===== src/rtl/output_scan_reader_if.sv =====
// Output stream bundle for output_scan_reader.
//   out_data  : streamed word
//   out_valid : out_data holds a word
//   out_ready : the sink takes the word on a cycle where out_valid & out_ready
// master = word producer (the reader), slave = display/serializer sink.
interface output_scan_reader_if #(
  parameter int DATA_W = 32
) ();
  logic [DATA_W-1:0] out_data;
  logic              out_valid;
  logic              out_ready;

  modport master (output out_data, output out_valid, input out_ready);
  modport slave  (input out_data, input out_valid, output out_ready);
endinterface


===== src/rtl/output_scan_reader.sv =====
// output_scan_reader
// Reads a run of words from the output-controller frame RAM (1-cycle
// registered read) and streams them out on a valid/ready interface.
// A 2-entry skid FIFO hides the RAM latency and absorbs backpressure.
// With the sink always ready it moves one word per cycle.
// Ports:
//   clk, n_rst   : clock, asynchronous active-low reset
//   start        : one-cycle pulse; accepted only while idle
//   start_addr   : first RAM address, latched on accepted start
//   word_count   : number of words (0..2^ADDR_W), latched on accepted start
//   read_address : registered RAM read address
//   ram_q        : RAM read data for the previous cycle's read_address
//   busy         : high from the cycle after an accepted start until done
//   done         : one-cycle pulse after the last word is transferred
//   out_if       : output stream (master side)
module output_scan_reader #(
  parameter int DATA_W = 32,
  parameter int ADDR_W = 7
) (
  input  logic              clk,
  input  logic              n_rst,
  input  logic              start,
  input  logic [ADDR_W-1:0] start_addr,
  input  logic [ADDR_W:0]   word_count,
  output logic [ADDR_W-1:0] read_address,
  input  logic [DATA_W-1:0] ram_q,
  output logic              busy,
  output logic              done,
  output_scan_reader_if.master out_if
);

  typedef enum logic [1:0] {S_IDLE, S_READ, S_DRAIN, S_FIN} state_e;

  state_e            state_q, state_d;
  logic [ADDR_W-1:0] read_address_q, read_address_d;
  logic [ADDR_W:0]   issue_left_q, issue_left_d;   // reads still to issue
  logic              pending_q, pending_d;         // read issued last cycle
  logic [1:0]        count_q, count_d;             // FIFO occupancy
  logic [DATA_W-1:0] ent0_q, ent0_d;               // FIFO head
  logic [DATA_W-1:0] ent1_q, ent1_d;
  logic              busy_q, busy_d;
  logic              done_q, done_d;

  logic              pop;
  logic              issue;
  logic [2:0]        occ;

  always_comb begin
    // NOTE: every signal assigned here gets a default first, so no path
    // leaves one unassigned and no latch is inferred.
    state_d        = state_q;
    read_address_d = read_address_q;
    issue_left_d   = issue_left_q;
    count_d        = count_q;
    ent0_d         = ent0_q;
    ent1_d         = ent1_q;
    busy_d         = busy_q;
    done_d         = 1'b0;

    pop = (count_q != 2'd0) && out_if.out_ready;

    // Credit: words already in the FIFO plus the one in flight from the RAM.
    // Issuing only while that total (after this cycle's pop) is at most one
    // guarantees a free slot when the new word arrives two cycles later.
    occ   = {1'b0, count_q} + {2'b00, pending_q};
    issue = (state_q == S_READ) && (issue_left_q != '0) &&
            ((occ <= 3'd1) || ((occ == 3'd2) && pop));
    pending_d = issue;

    // FIFO: shift on pop, then write the arriving word behind what remains.
    count_d = count_q + {1'b0, pending_q} - {1'b0, pop};
    if (pop) ent0_d = ent1_q;
    if (pending_q) begin
      if ((count_q - {1'b0, pop}) == 2'd0) ent0_d = ram_q;
      else                                ent1_d = ram_q;
    end

    case (state_q)
      S_IDLE: begin
        if (start) begin
          read_address_d = start_addr;
          issue_left_d   = word_count;
          if (word_count == '0) begin
            state_d = S_FIN;
            done_d  = 1'b1;
          end else begin
            state_d = S_READ;
            busy_d  = 1'b1;
          end
        end
      end
      S_READ: begin
        if (issue) begin
          issue_left_d = issue_left_q - (ADDR_W+1)'(1);
          // The last issued address is held rather than advanced.
          if (issue_left_q == (ADDR_W+1)'(1)) state_d = S_DRAIN;
          else read_address_d = read_address_q + ADDR_W'(1);
        end
      end
      S_DRAIN: begin
        if (!pending_q && ((count_q == 2'd0) || ((count_q == 2'd1) && pop))) begin
          state_d = S_FIN;
          busy_d  = 1'b0;
          done_d  = 1'b1;
        end
      end
      S_FIN: begin
        state_d = S_IDLE;
      end
      default: state_d = S_IDLE;
    endcase
  end

  // NOTE: sequential state uses non-blocking assignments only, so every flop
  // samples the values from before the edge regardless of statement order.
  always_ff @(posedge clk or negedge n_rst) begin
    if (!n_rst) begin
      state_q        <= S_IDLE;
      read_address_q <= '0;
      issue_left_q   <= '0;
      pending_q      <= 1'b0;
      count_q        <= 2'd0;
      // NOTE: the FIFO data registers are reset as well because the head
      // entry is out_data, which must read zero straight out of reset.
      ent0_q         <= '0;
      ent1_q         <= '0;
      busy_q         <= 1'b0;
      done_q         <= 1'b0;
    end else begin
      state_q        <= state_d;
      read_address_q <= read_address_d;
      issue_left_q   <= issue_left_d;
      pending_q      <= pending_d;
      count_q        <= count_d;
      ent0_q         <= ent0_d;
      ent1_q         <= ent1_d;
      busy_q         <= busy_d;
      done_q         <= done_d;
    end
  end

  assign read_address     = read_address_q;
  assign busy             = busy_q;
  assign done             = done_q;
  assign out_if.out_data  = ent0_q;
  assign out_if.out_valid = (count_q != 2'd0);

endmodule


===== src/flat_wrapper.sv =====
// flat-port wrapper written by rule: the top's interface ports become plain ports
module output_scan_reader_flat 
#(
  parameter int DATA_W = 32,
  parameter int ADDR_W = 7
)
  (clk, n_rst, start, start_addr, word_count, read_address, ram_q, busy, done, out_if_out_data, out_if_out_valid, out_if_out_ready);
  output_scan_reader_if #(.DATA_W(DATA_W)) out_if_i ();
  input  logic clk;
  input  logic n_rst;
  input  logic start;
  input  logic [ADDR_W-1:0] start_addr;
  input  logic [ADDR_W:0] word_count;
  output logic [ADDR_W-1:0] read_address;
  input  logic [DATA_W-1:0] ram_q;
  output logic busy;
  output logic done;
  output wire logic [$bits(out_if_i.out_data)-1:0] out_if_out_data;
  output wire logic [$bits(out_if_i.out_valid)-1:0] out_if_out_valid;
  input wire logic [$bits(out_if_i.out_ready)-1:0] out_if_out_ready;
  assign out_if_out_data = out_if_i.out_data;
  assign out_if_out_valid = out_if_i.out_valid;
  assign out_if_i.out_ready = out_if_out_ready;
  output_scan_reader #(.DATA_W(DATA_W), .ADDR_W(ADDR_W)) u_core (.clk(clk), .n_rst(n_rst), .start(start), .start_addr(start_addr), .word_count(word_count), .read_address(read_address), .ram_q(ram_q), .busy(busy), .done(done), .out_if(out_if_i));
endmodule

===== config.mk =====
export PLATFORM = ihp-sg13g2
export DESIGN_NAME = output_scan_reader_flat
export DESIGN_NICKNAME = d
export VERILOG_FILES = /design/src/rtl/output_scan_reader_if.sv /design/src/rtl/output_scan_reader.sv /design/src/flat_wrapper.sv
export SDC_FILE = /design/constraint.sdc
export NUM_CORES = 1
export LEC_CHECK = 0
export ABC_AREA = 1
export BUFFER_PORTS_ARGS = -buffer_cell sg13g2_buf_1
export CAP_MARGIN = 10
export CELL_PAD_IN_SITES_DETAIL_PLACEMENT = 1
export CELL_PAD_IN_SITES_GLOBAL_PLACEMENT = 2
export CORE_AREA = 22 22 123 226
export DETAILED_ROUTE_END_ITERATION = 6
export DIE_AREA = 0 0 145 248
export GPL_TIMING_DRIVEN = 0
export PLACE_DENSITY_LB_ADDON = 0.05
export SYNTH_ARGS = -nofsm -noshare
export SYNTH_HDL_FRONTEND = slang
export SYNTH_SLANG_ARGS = --single-unit

===== constraint.sdc =====
create_clock -name clk -period 1.95 [get_ports clk]
set_input_delay 0.195 -clock clk [delete_from_list [all_inputs] [get_ports clk]]
set_output_delay 0.195 -clock clk [all_outputs]
set_load 0.02 [all_outputs]

After elaboration in Yosys (flattened, before gate mapping)
Index checks and enable logic that the tools add are counted.
{"block": "word_totals", "output_inout_bits": 42, "in_bits": 51, "word_cells": 75, "regBits": 86}
{"block": "op_classes", "n_addsub": 6, "bitwise_logic": 1, "mux": 24, "reduce_logical": 22, "eq_ne": 12, "magnitude_cmp": 1}
{"op": "32-bit two-way mux", "n": 3}
{"op": "7-bit two-way mux", "n": 3}
{"op": "8-bit two-way mux", "n": 2}
{"op": "8-bit one-hot mux with 2 select lines", "n": 1}
{"op": "7-bit one-hot mux with 2 select lines", "n": 1}
{"op": "4-bit AND reduction", "n": 3}
{"op": "2-bit two-way mux", "n": 5}
{"op": "8-bit by 1-bit == test with 1-bit output, second input constant", "n": 1}
{"op": "8-bit zero test", "n": 1}
{"op": "2-bit != test, second input constant", "n": 4}
{"op": "2-bit one-hot mux with 4 select lines", "n": 1}
{"op": "8-bit nonzero test", "n": 1}
{"op": "8-bit by 1-bit subtractor with 8-bit output, second input constant", "n": 1}
{"op": "7-bit by 1-bit adder with 7-bit output, second input constant", "n": 1}
{"op": "1-bit logical AND", "n": 6}
{"op": "2-bit zero test", "n": 3}
{"op": "1-bit two-way mux", "n": 6}
{"op": "2-bit nonzero test", "n": 3}
{"op": "2-bit by 1-bit == test with 1-bit output, second input constant", "n": 2}
{"op": "2-bit == test, second input constant", "n": 2}
{"op": "2-bit by 1-bit != test with 1-bit output, second input constant", "n": 2}
{"op": "1-bit one-hot mux with 2 select lines", "n": 2}
{"op": "2-bit by 1-bit subtractor with 2-bit output", "n": 2}
{"op": "2-bit by 1-bit adder with 3-bit output", "n": 1}
{"op": "other kinds (8)", "n": 9}

Longest topological paths before layout
Gate-level depths: netlist of the first run.
{"block": "depth", "depth_word": 7, "ltp_mapped": 11, "depth_no_buf": 11}

Worst setup path before layout of the first run
Ideal clock, no wire load.
{"block": "synth_path", "kind": "reg2reg", "from": "register u_core.issue_left_q[0]", "to": "register u_core.issue_left_q[5]", "path_slack_ns": 0.858, "t_arrival_ns": 0.965, "path_stages_with_launch": 12, "required_ns": 1.823, "path_cell_list": "dfrbpq_1 > nor2_2 > nand2_1 > nor2_2 > nand2_1 > nand2_1 > nor2b_2 > nand2_2 > a21oi_2 > buf_4 > nand2_1 > o21ai_1"}
{"block": "synth_via", "elab_chain_cells": 5, "elab_cells_between_ends": 8, "cone_classes": "add/sub: 1; eq/ne: 1; mux: 2; reduce/logical: 4"}
{"item": "from (decl)", "line": "output_scan_reader.sv:36", "source": "logic [ADDR_W:0] issue_left_q, issue_left_d;"}
{"item": "from (signal assigned)", "line": "output_scan_reader.sv:132", "source": "issue_left_q <= issue_left_d;"}
{"item": "branches (longest 5 deep; another with 8-bit by 1-bit subtractor with 8-bit output)"}
Parallel ways; which one is timed is not known. The select of a mux whose other input is x is not followed.
A chain may end at the register's enable or synchronous reset.

Final worst setup path of the first run
{"block": "layout_path", "from": "register u_core.state_q[0]", "to": "register u_core.issue_left_q[5]"}
{"block": "layout_via", "elab_chain_cells": 5, "elab_cells_between_ends": 9, "cone_classes": "eq/ne: 3; mux: 1; reduce/logical: 5"}
{"item": "from (decl)", "line": "output_scan_reader.sv:34", "source": "state_e state_q, state_d;"}
{"item": "from (signal assigned)", "line": "output_scan_reader.sv:130", "source": "state_q <= state_d;"}
{"item": "2-bit by 1-bit == test with 1-bit output", "line": "output_scan_reader.sv:66, output_scan_reader.sv:78"}
{"item": "1-bit logical AND (2 in a row)", "line": "output_scan_reader.sv:66", "source": "issue = (state_q == S_READ) && (issue_left_q != '0) &&"}
{"item": "2-bit by 1-bit != test with 1-bit output (no source line)"}
{"item": "3-bit AND reduction (no source line)"}
Parallel ways exist; a longest one is shown, timed or not.

==> flow_summary.toml, run 1 <==
[clock_tree]
worstSkewPairLatency_ns = 0.30
postCtsSetupBuffers = 0
clock_path_buffers = 2
cts_buffers = 17
root_buffer = "buf_8"
cts_tree = "done"
postCtsHoldBufs = 0
cts_max_level = 4
cts_sinks = 86
clk_pin_slew_worst_paths_ns = 0.03
cts-resized-gates = 0

[sta]
slew_headroom_pct = 85.3
rsz0062_at_grt = "false"
setup_viol = 0
holdWs_ns = 0.0915
min_period_ns = 1.59
max_clock_freq_ghz = 0.630
worst_slew_pin_slew_ns = 0.369
period_share_pct = 81.4
drv_slew = 0
fanout_violations = 1
fin_skew_ns = 0.00380
setup_ws_ns = 0.364
hold_violations = 0

[floorplan]
die_height_um = 248
start_util_pct = 37.5
pin_count = 93
taps = 0
std_cell_rows = 53
die_w_um = 145
core_region_area_mm2 = 0.0202
dieArea_mm2 = 0.0360

[grt]
grt_pass1_vias = 4109
grt_pass1_wl_um = 29700
grt-ovfl-total = 0
track_usage_pct = 7.59
antenna_found_initial = 0
grt_max_degree = 17

[worst_setup_path]
crit_buf_inv = 5
worstPathArrival_ns = 1.75
critPathKind = "reg -> reg"
cpPeakStageDelay_ns = 0.23
path_max_fanout = 8
cp_slowest_cell = "buf_1"
reg2reg_to = "u_core.issue_left_q[5]"
required_ns = 2.11
reg2reg_depth = 8
start_kind = "flip-flop"
critical_path.most_common_cell = "buf_1"
timing.rr.start = "u_core.state_q[0]"
worstPathCellList = "inv_1 > nor2_2 > buf_1 > buf_1 > a21oi_2 > buf_4 > buf_1 > o21ai_1"
path_delay_family = "buffers and inverters"
end_kind = "flip-flop"
worst-r2r-setup-slack_ns = 0.36

[cells_and_area]
fin_util_pct = 46.2
diodes = 0
nFillCells = 1463
final_nets = 709
drive_gt1_share_pct = 4.65
final_area_mm2 = 0.00934
multi_input_area_mm2 = 0.00269
syn2layout_area_growth_pct = 23.1
regArea_mm2 = 0.00421

[hold_path]
hold_start = "ram_q[25]"
holdPathEnd = "u_core.ent1_q[25]"
hold_path.class = "in -> reg"
min_path_cells = 3

[yosys]
synth_largest_area_cell = "dfrbpq_1"
ys.flop_type = "dfrbpq_1"
synth.yosys.warnings = 1
ys_ff_latch = 86
syn_nets = 559
syn_area_mm2 = 0.00758
synth_area_leaders = "dfrbpq_1 56%, a21oi_1 8.7%, o21ai_1 6.3%"
netlist_instances = 508
synth_cell_types = 24
yosysSeqAreaShare_pct = 55.6
synth_top_cell_area_share_pct = 55.6
syn_area_per_cell_um2 = 14.9

[place]
dp_slack_ns = 0.327
portBuffers = 92
hpwlAfterDp_um = 15500
place.gp.congestion = 0.537
placed_cell_area_mm2 = 0.00853

[routing]
drtPass1Iterations = 4
drtIter0Drc = 189
wl_um = 19200
vias_per_cell = 5.79
drtAntennaViolNets = 0
drc = 0
wl_per_cell_um = 28.8
via_count = 3853

[job]
drv_cap = 0

[pwr]
p_total_mw = 8.01
power.density_mw_per_mm2 = 858
p_leak_nw = 663
peakVddDrop_mv = 6.17

[run_status]
status = "finished with violations"
violations = "max-fanout violations"
[how the worst max path moves through the flow]
stage	from	to	cells after the start
2_1_floorplan	u_core.issue_left_q[0]	u_core.issue_left_q[5]	11
3_3_place_gp	n_rst	u_core.out_if.out_data[18]	1
3_5_place_dp	u_core.state_q[0]	u_core.issue_left_q[5]	8
4_1_cts	u_core.state_q[0]	u_core.issue_left_q[5]	8
5_1_grt	u_core.state_q[0]	u_core.issue_left_q[5]	8
6_report	u_core.state_q[0]	u_core.issue_left_q[5]	8
[report_power, final]
part           total, mW  internal, mW  switching [mW]
Clock               1.82          1.24           0.580
Combinational       2.38         0.806            1.57
Sequential          3.81          3.54           0.269
Total               8.01          5.59            2.42
[Yosys cell counts, types with 3 or more instances]
master	number
nand2_2	4
nand4_1	9
nand3_1	10
nor3_1	32
nor2_1	47
a22oi_1	3
inv_1	88
xnor2_1	5
nor2_2	4
nand2b_1	3
dfrbpq_1	86
nand2_1	55
a21oi_1	73
buf_1	23
o21ai_1	53
[placed cells by master, fill, tap and decap left out, drive strengths merged]
cell type  instances
buf              173
nor2b              4
nor4               2
nand3b             1
xnor2              5
and2               2
nor2              51
dfrbpq            86
o21ai             53
nand2b             3
nand2             59
nor3              32
nand4              9
nand3             10
a22oi              3
inv               99
a21oi             74
[cell families (layout without fill, tap and decap cells)]
group / Yosys count / after routing / synth area share [%]
xor+xnor: 5 / 5 / 0.957
flops: 86 / 86 / 55.6
buf+inv: 114 / 272 / 8.93
compound gates: 130 / 130 / 15.7
simple gates: 173 / 173 / 18.9
[layer usage]
| metal | global-route usage (%) | share of wire, % | wire length (um) | up-vias |
|---|---|---|---|---|
| Metal2 | 20.6 | 56 | 10800 | 1787 |
| Metal1 | - | - | - | 2030 |
| Metal4 | 0.103 | 1.6 | 313 | 0 |
| Metal3 | 10.9 | 42 | 8040 | 36 |
| Metal5 | 0 | 0 | 0 | - |
[final cells by class]
class | instances | area share [%]
multi-input cells | 308 | 28.8
repair buffers | 131 | 10.2
flip-flops and latches | 86 | 45.1
inverters | 89 | 5.21
plain buffers | 25 | 2.04
clock buffers | 17 | 8.03
clock inverters | 10 | 0.583
[tightest hold or removal path: cells and delay by family]
family | cells | cell delay [ns]
AOI/OAI and AO/OA | 1 | 0.03
buffers and inverters | 1 | 0.06
and+or+nand+nor | 1 | 0.06
[sequential cells by signal, summed over array words and instances (netlist names)]
register	cells
u_core.count_q	2
u_core.ent1_q	32
u_core.pending_q	1
u_core.read_address	7
u_core.out_if.out_data	32
u_core.busy	1
u_core.done	1
u_core.issue_left_q	8
u_core.state_q	2
[through the flow]
step / setup TNS [ns] / cells
3_3_place_gp: -53.48 / 600
3_5_place_dp: 0 / 639
5_1_grt: 0 / 666
4_1_cts: 0 / 666
6_report: 0 / 666
2_1_floorplan: 0 / 508
Note: power is estimated with default switching activity, not from simulation.
==> run 2: changes to the inputs <==
- ABC_AREA: 1 -> 0
- CORE_AREA: 22 22 123 226 -> 22 22 124 228
- DIE_AREA: 0 0 145 248 -> 0 0 146 250
- clock period: 1.95 -> 1.56 ns (I/O delays scaled with it)
==> run 2 against run 1 <==
Against the previous run:
- the run still ends with max-fanout violations unresolved
- setup slack worse by 0.25 ns
- global-route usage is 0.74 points lower
- design area is 0.29% higher
- via count is 11% lower
- count of clock-buffer cells in the layout stayed put
- area after synthesis is 0.48% lower
- largest cell class unchanged
- largest power group unchanged
- highest routed layer unchanged
==> flow_summary.toml, run 2 <==
[floorplan]
pin_count = 93
die_height_um = 250
dieArea_mm2 = 0.0365
core_region_area_mm2 = 0.0208
std_cell_rows = 54
taps = 0
start_util_pct = 36.3
die_w_um = 146

[sta]
fanout_violations = 1
slew_headroom_pct = 89.6
setup_viol = 0
hold_violations = 0
rsz0062_at_grt = "false"
drv_slew = 0
worst_slew_pin_slew_ns = 0.262
period_share_pct = 93.0
max_clock_freq_ghz = 0.690
min_period_ns = 1.45
fin_skew_ns = 0.0129
holdWs_ns = 0.0417
setup_tns_ns = 0

[cells_and_area]
syn2layout_area_growth_pct = 24.1
multi_input_area_mm2 = 0.00299
nFillCells = 1441
final_nets = 629
drive_gt1_share_pct = 7.34
final_cell_mix = "142 x buf_1, 86 x dfrbpq_1, 72 x a21oi_1, 41 x nor2_1, 35 x o21ai_1"
final_cells = 586
final_area_mm2 = 0.00936
final_common_cell = "buf_1"
diodes = 0
regArea_mm2 = 0.00421

[job]
drv_cap = 0

[worst_setup_path]
required_ns = 1.74
critPathKind = "reg -> reg"
worstPathArrival_ns = 1.63
reg2reg_depth = 9
worst-r2r-setup-slack_ns = 0.11
critPathLaunch = "u_core.pending_q"
path_max_fanout = 8
worstPathCellList = "buf_2 > buf_1 > a21o_1 > a221oi_1 > buf_4 > buf_1 > or2_1 > buf_8 > a21o_1"
cp_slowest_cell = "buf_1"
start_kind = "flip-flop"
timing.rr.start = "u_core.pending_q"
reg2reg_to = "u_core.issue_left_q[0]"
end_kind = "flip-flop"
cpPeakStageDelay_ns = 0.18

[run_status]
status = "finished with violations"
violations = "max-fanout violations"

[pwr]
p_leak_nw = 722
power.density_mw_per_mm2 = 1110
p_total_mw = 10.4
peakVddDrop_mv = 8.95

[clock_tree]
cts_buffers = 17
clk_pin_slew_worst_paths_ns = 0.03
root_buffer = "buf_8"
worstSkewPairLatency_ns = 0.30
cts_sinks = 86
cts_max_level = 4
cts_tree = "done"
clock_path_buffers = 2

[hold_path]
hold_path.class = "in -> reg"
holdPathEnd = "u_core.out_if.out_data[28]"
min_path_cells = 3
hold_start = "ram_q[28]"

[yosys]
synth_compound_area_share_pct = 15.9
synth.yosys.warnings = 1
synth_area_leaders = "dfrbpq_1 56%, a21oi_1 8.7%, mux2_1 7.9%"
syn_nets = 474
ys.flop_type = "dfrbpq_1"
netlist_instances = 423
yosysMostFrequentCell = "dfrbpq_1"
synth_xor_area_share_pct = 0.385
ys_ff_latch = 86
syn_area_mm2 = 0.00755
synth_top_cell_area_share_pct = 55.8
synthMuxAreaShare_pct = 7.94
syn_area_per_cell_um2 = 17.8
synth_cell_types = 28
yosys-top-cells-count = "86 x dfrbpq_1, 72 x a21oi_1, 41 x nor2_1"
synthSimpleGateAreaFrac_pct = 15.4
synth_largest_area_cell = "dfrbpq_1"
synth_comb_area_leader = "compound AO/OA/AOI/OAI gates"
yosysSeqAreaShare_pct = 55.8

[place]
placedCellCount = 557
portBuffers = 92
hpwlAfterDp_um = 13600
place.gp.congestion = 0.534
placed_cell_area_mm2 = 0.00852

[grt]
antenna_found_initial = 0
grt_max_degree = 17
track_usage_pct = 6.84
grt_pass1_vias = 3976
grt_pass1_wl_um = 27200
grt-ovfl-total = 0

[routing]
drc = 0
wl_per_cell_um = 29.8
vias_per_cell = 5.86
drtAntennaViolNets = 0
via_count = 3433
drtIter0Drc = 102
drtPass1Iterations = 4
wl_um = 17400
## run 2: cell families (layout without fill, tap and decap cells)
group / Yosys count / count (layout)
simple gates: 134 / 134
xor+xnor: 2 / 2
buf+inv: 42 / 205
compound gates: 126 / 126
flops: 86 / 86
mux: 33 / 33
## run 2: worst max-delay path by stage
stage	endpoint	slack, ns	cells after the start
after floorplan	u_core.issue_left_q[0]	0.47	7
after global placement	u_core.read_address[2]	-1.05	1
after detailed placement	u_core.out_if.out_data[19]	0.02	10
after CTS	u_core.out_if.out_data[19]	0.02	9
after global routing	u_core.issue_left_q[2]	0.01	9
final	u_core.issue_left_q[0]	0.11	9
## run 2: critical path, delay by kind of cell, from the launching register on
kind | cells | cell delay (ns)
simple gates | 1 | 0.15
flops | 1 | 0.16
buf+inv | 5 | 0.59
compound gates | 3 | 0.42
## run 2: final cells by class
| class | instances | area share, % |
|---|---|---|
| Buffer | 30 | 2.98 |
| Sequential cell | 86 | 45.0 |
| Clock buffer | 17 | 8.00 |
| Multi-Input combinational cell | 295 | 32.0 |
| Timing Repair Buffer | 136 | 10.8 |
| Inverter | 12 | 0.698 |
| Clock inverter | 10 | 0.581 |
## run 2: per-stage QoR
| stage | util, % | setup slack (ns) |
|---|---|---|
| 4_1_cts | 44.9 | 0.0193 |
| 6_report | 45.1 | 0.110 |
| 2_1_floorplan | - | 0.473 |
| 3_3_place_gp | 39.5 | -1.05 |
| 3_5_place_dp | 41.0 | 0.0221 |
| 5_1_grt | 45.1 | 0.0104 |
## run 2: timing repair
| action | in CTS | in global routing |
|---|---|---|
| endpoints found under the setup margin | 2 | 37 |
| gates resized for setup | 0 | 9 |
| hold buffers | 0 | 1 |
| hold endpoints to repair | 0 | 1 |
| setup buffers | 1 | 0 |
## run 2: report_power, final
part / total (mW) / switching [mW] / internal (mW)
Sequential: 4.89 / 0.393 / 4.50
Clock: 2.28 / 0.728 / 1.55
Combinational: 3.24 / 1.78 / 1.47
Total: 10.4 / 2.90 / 7.52
## run 2: per-layer routing
| layer | wire length [um] | GRT usage [%] | up-vias |
|---|---|---|---|
| Metal4 | 121 | 0.0515 | 0 |
| Metal2 | 8850 | 16.2 | 1556 |
| Metal5 | 0 | 0 | - |
| Metal1 | - | - | 1858 |
| Metal3 | 8470 | 11.6 | 19 |
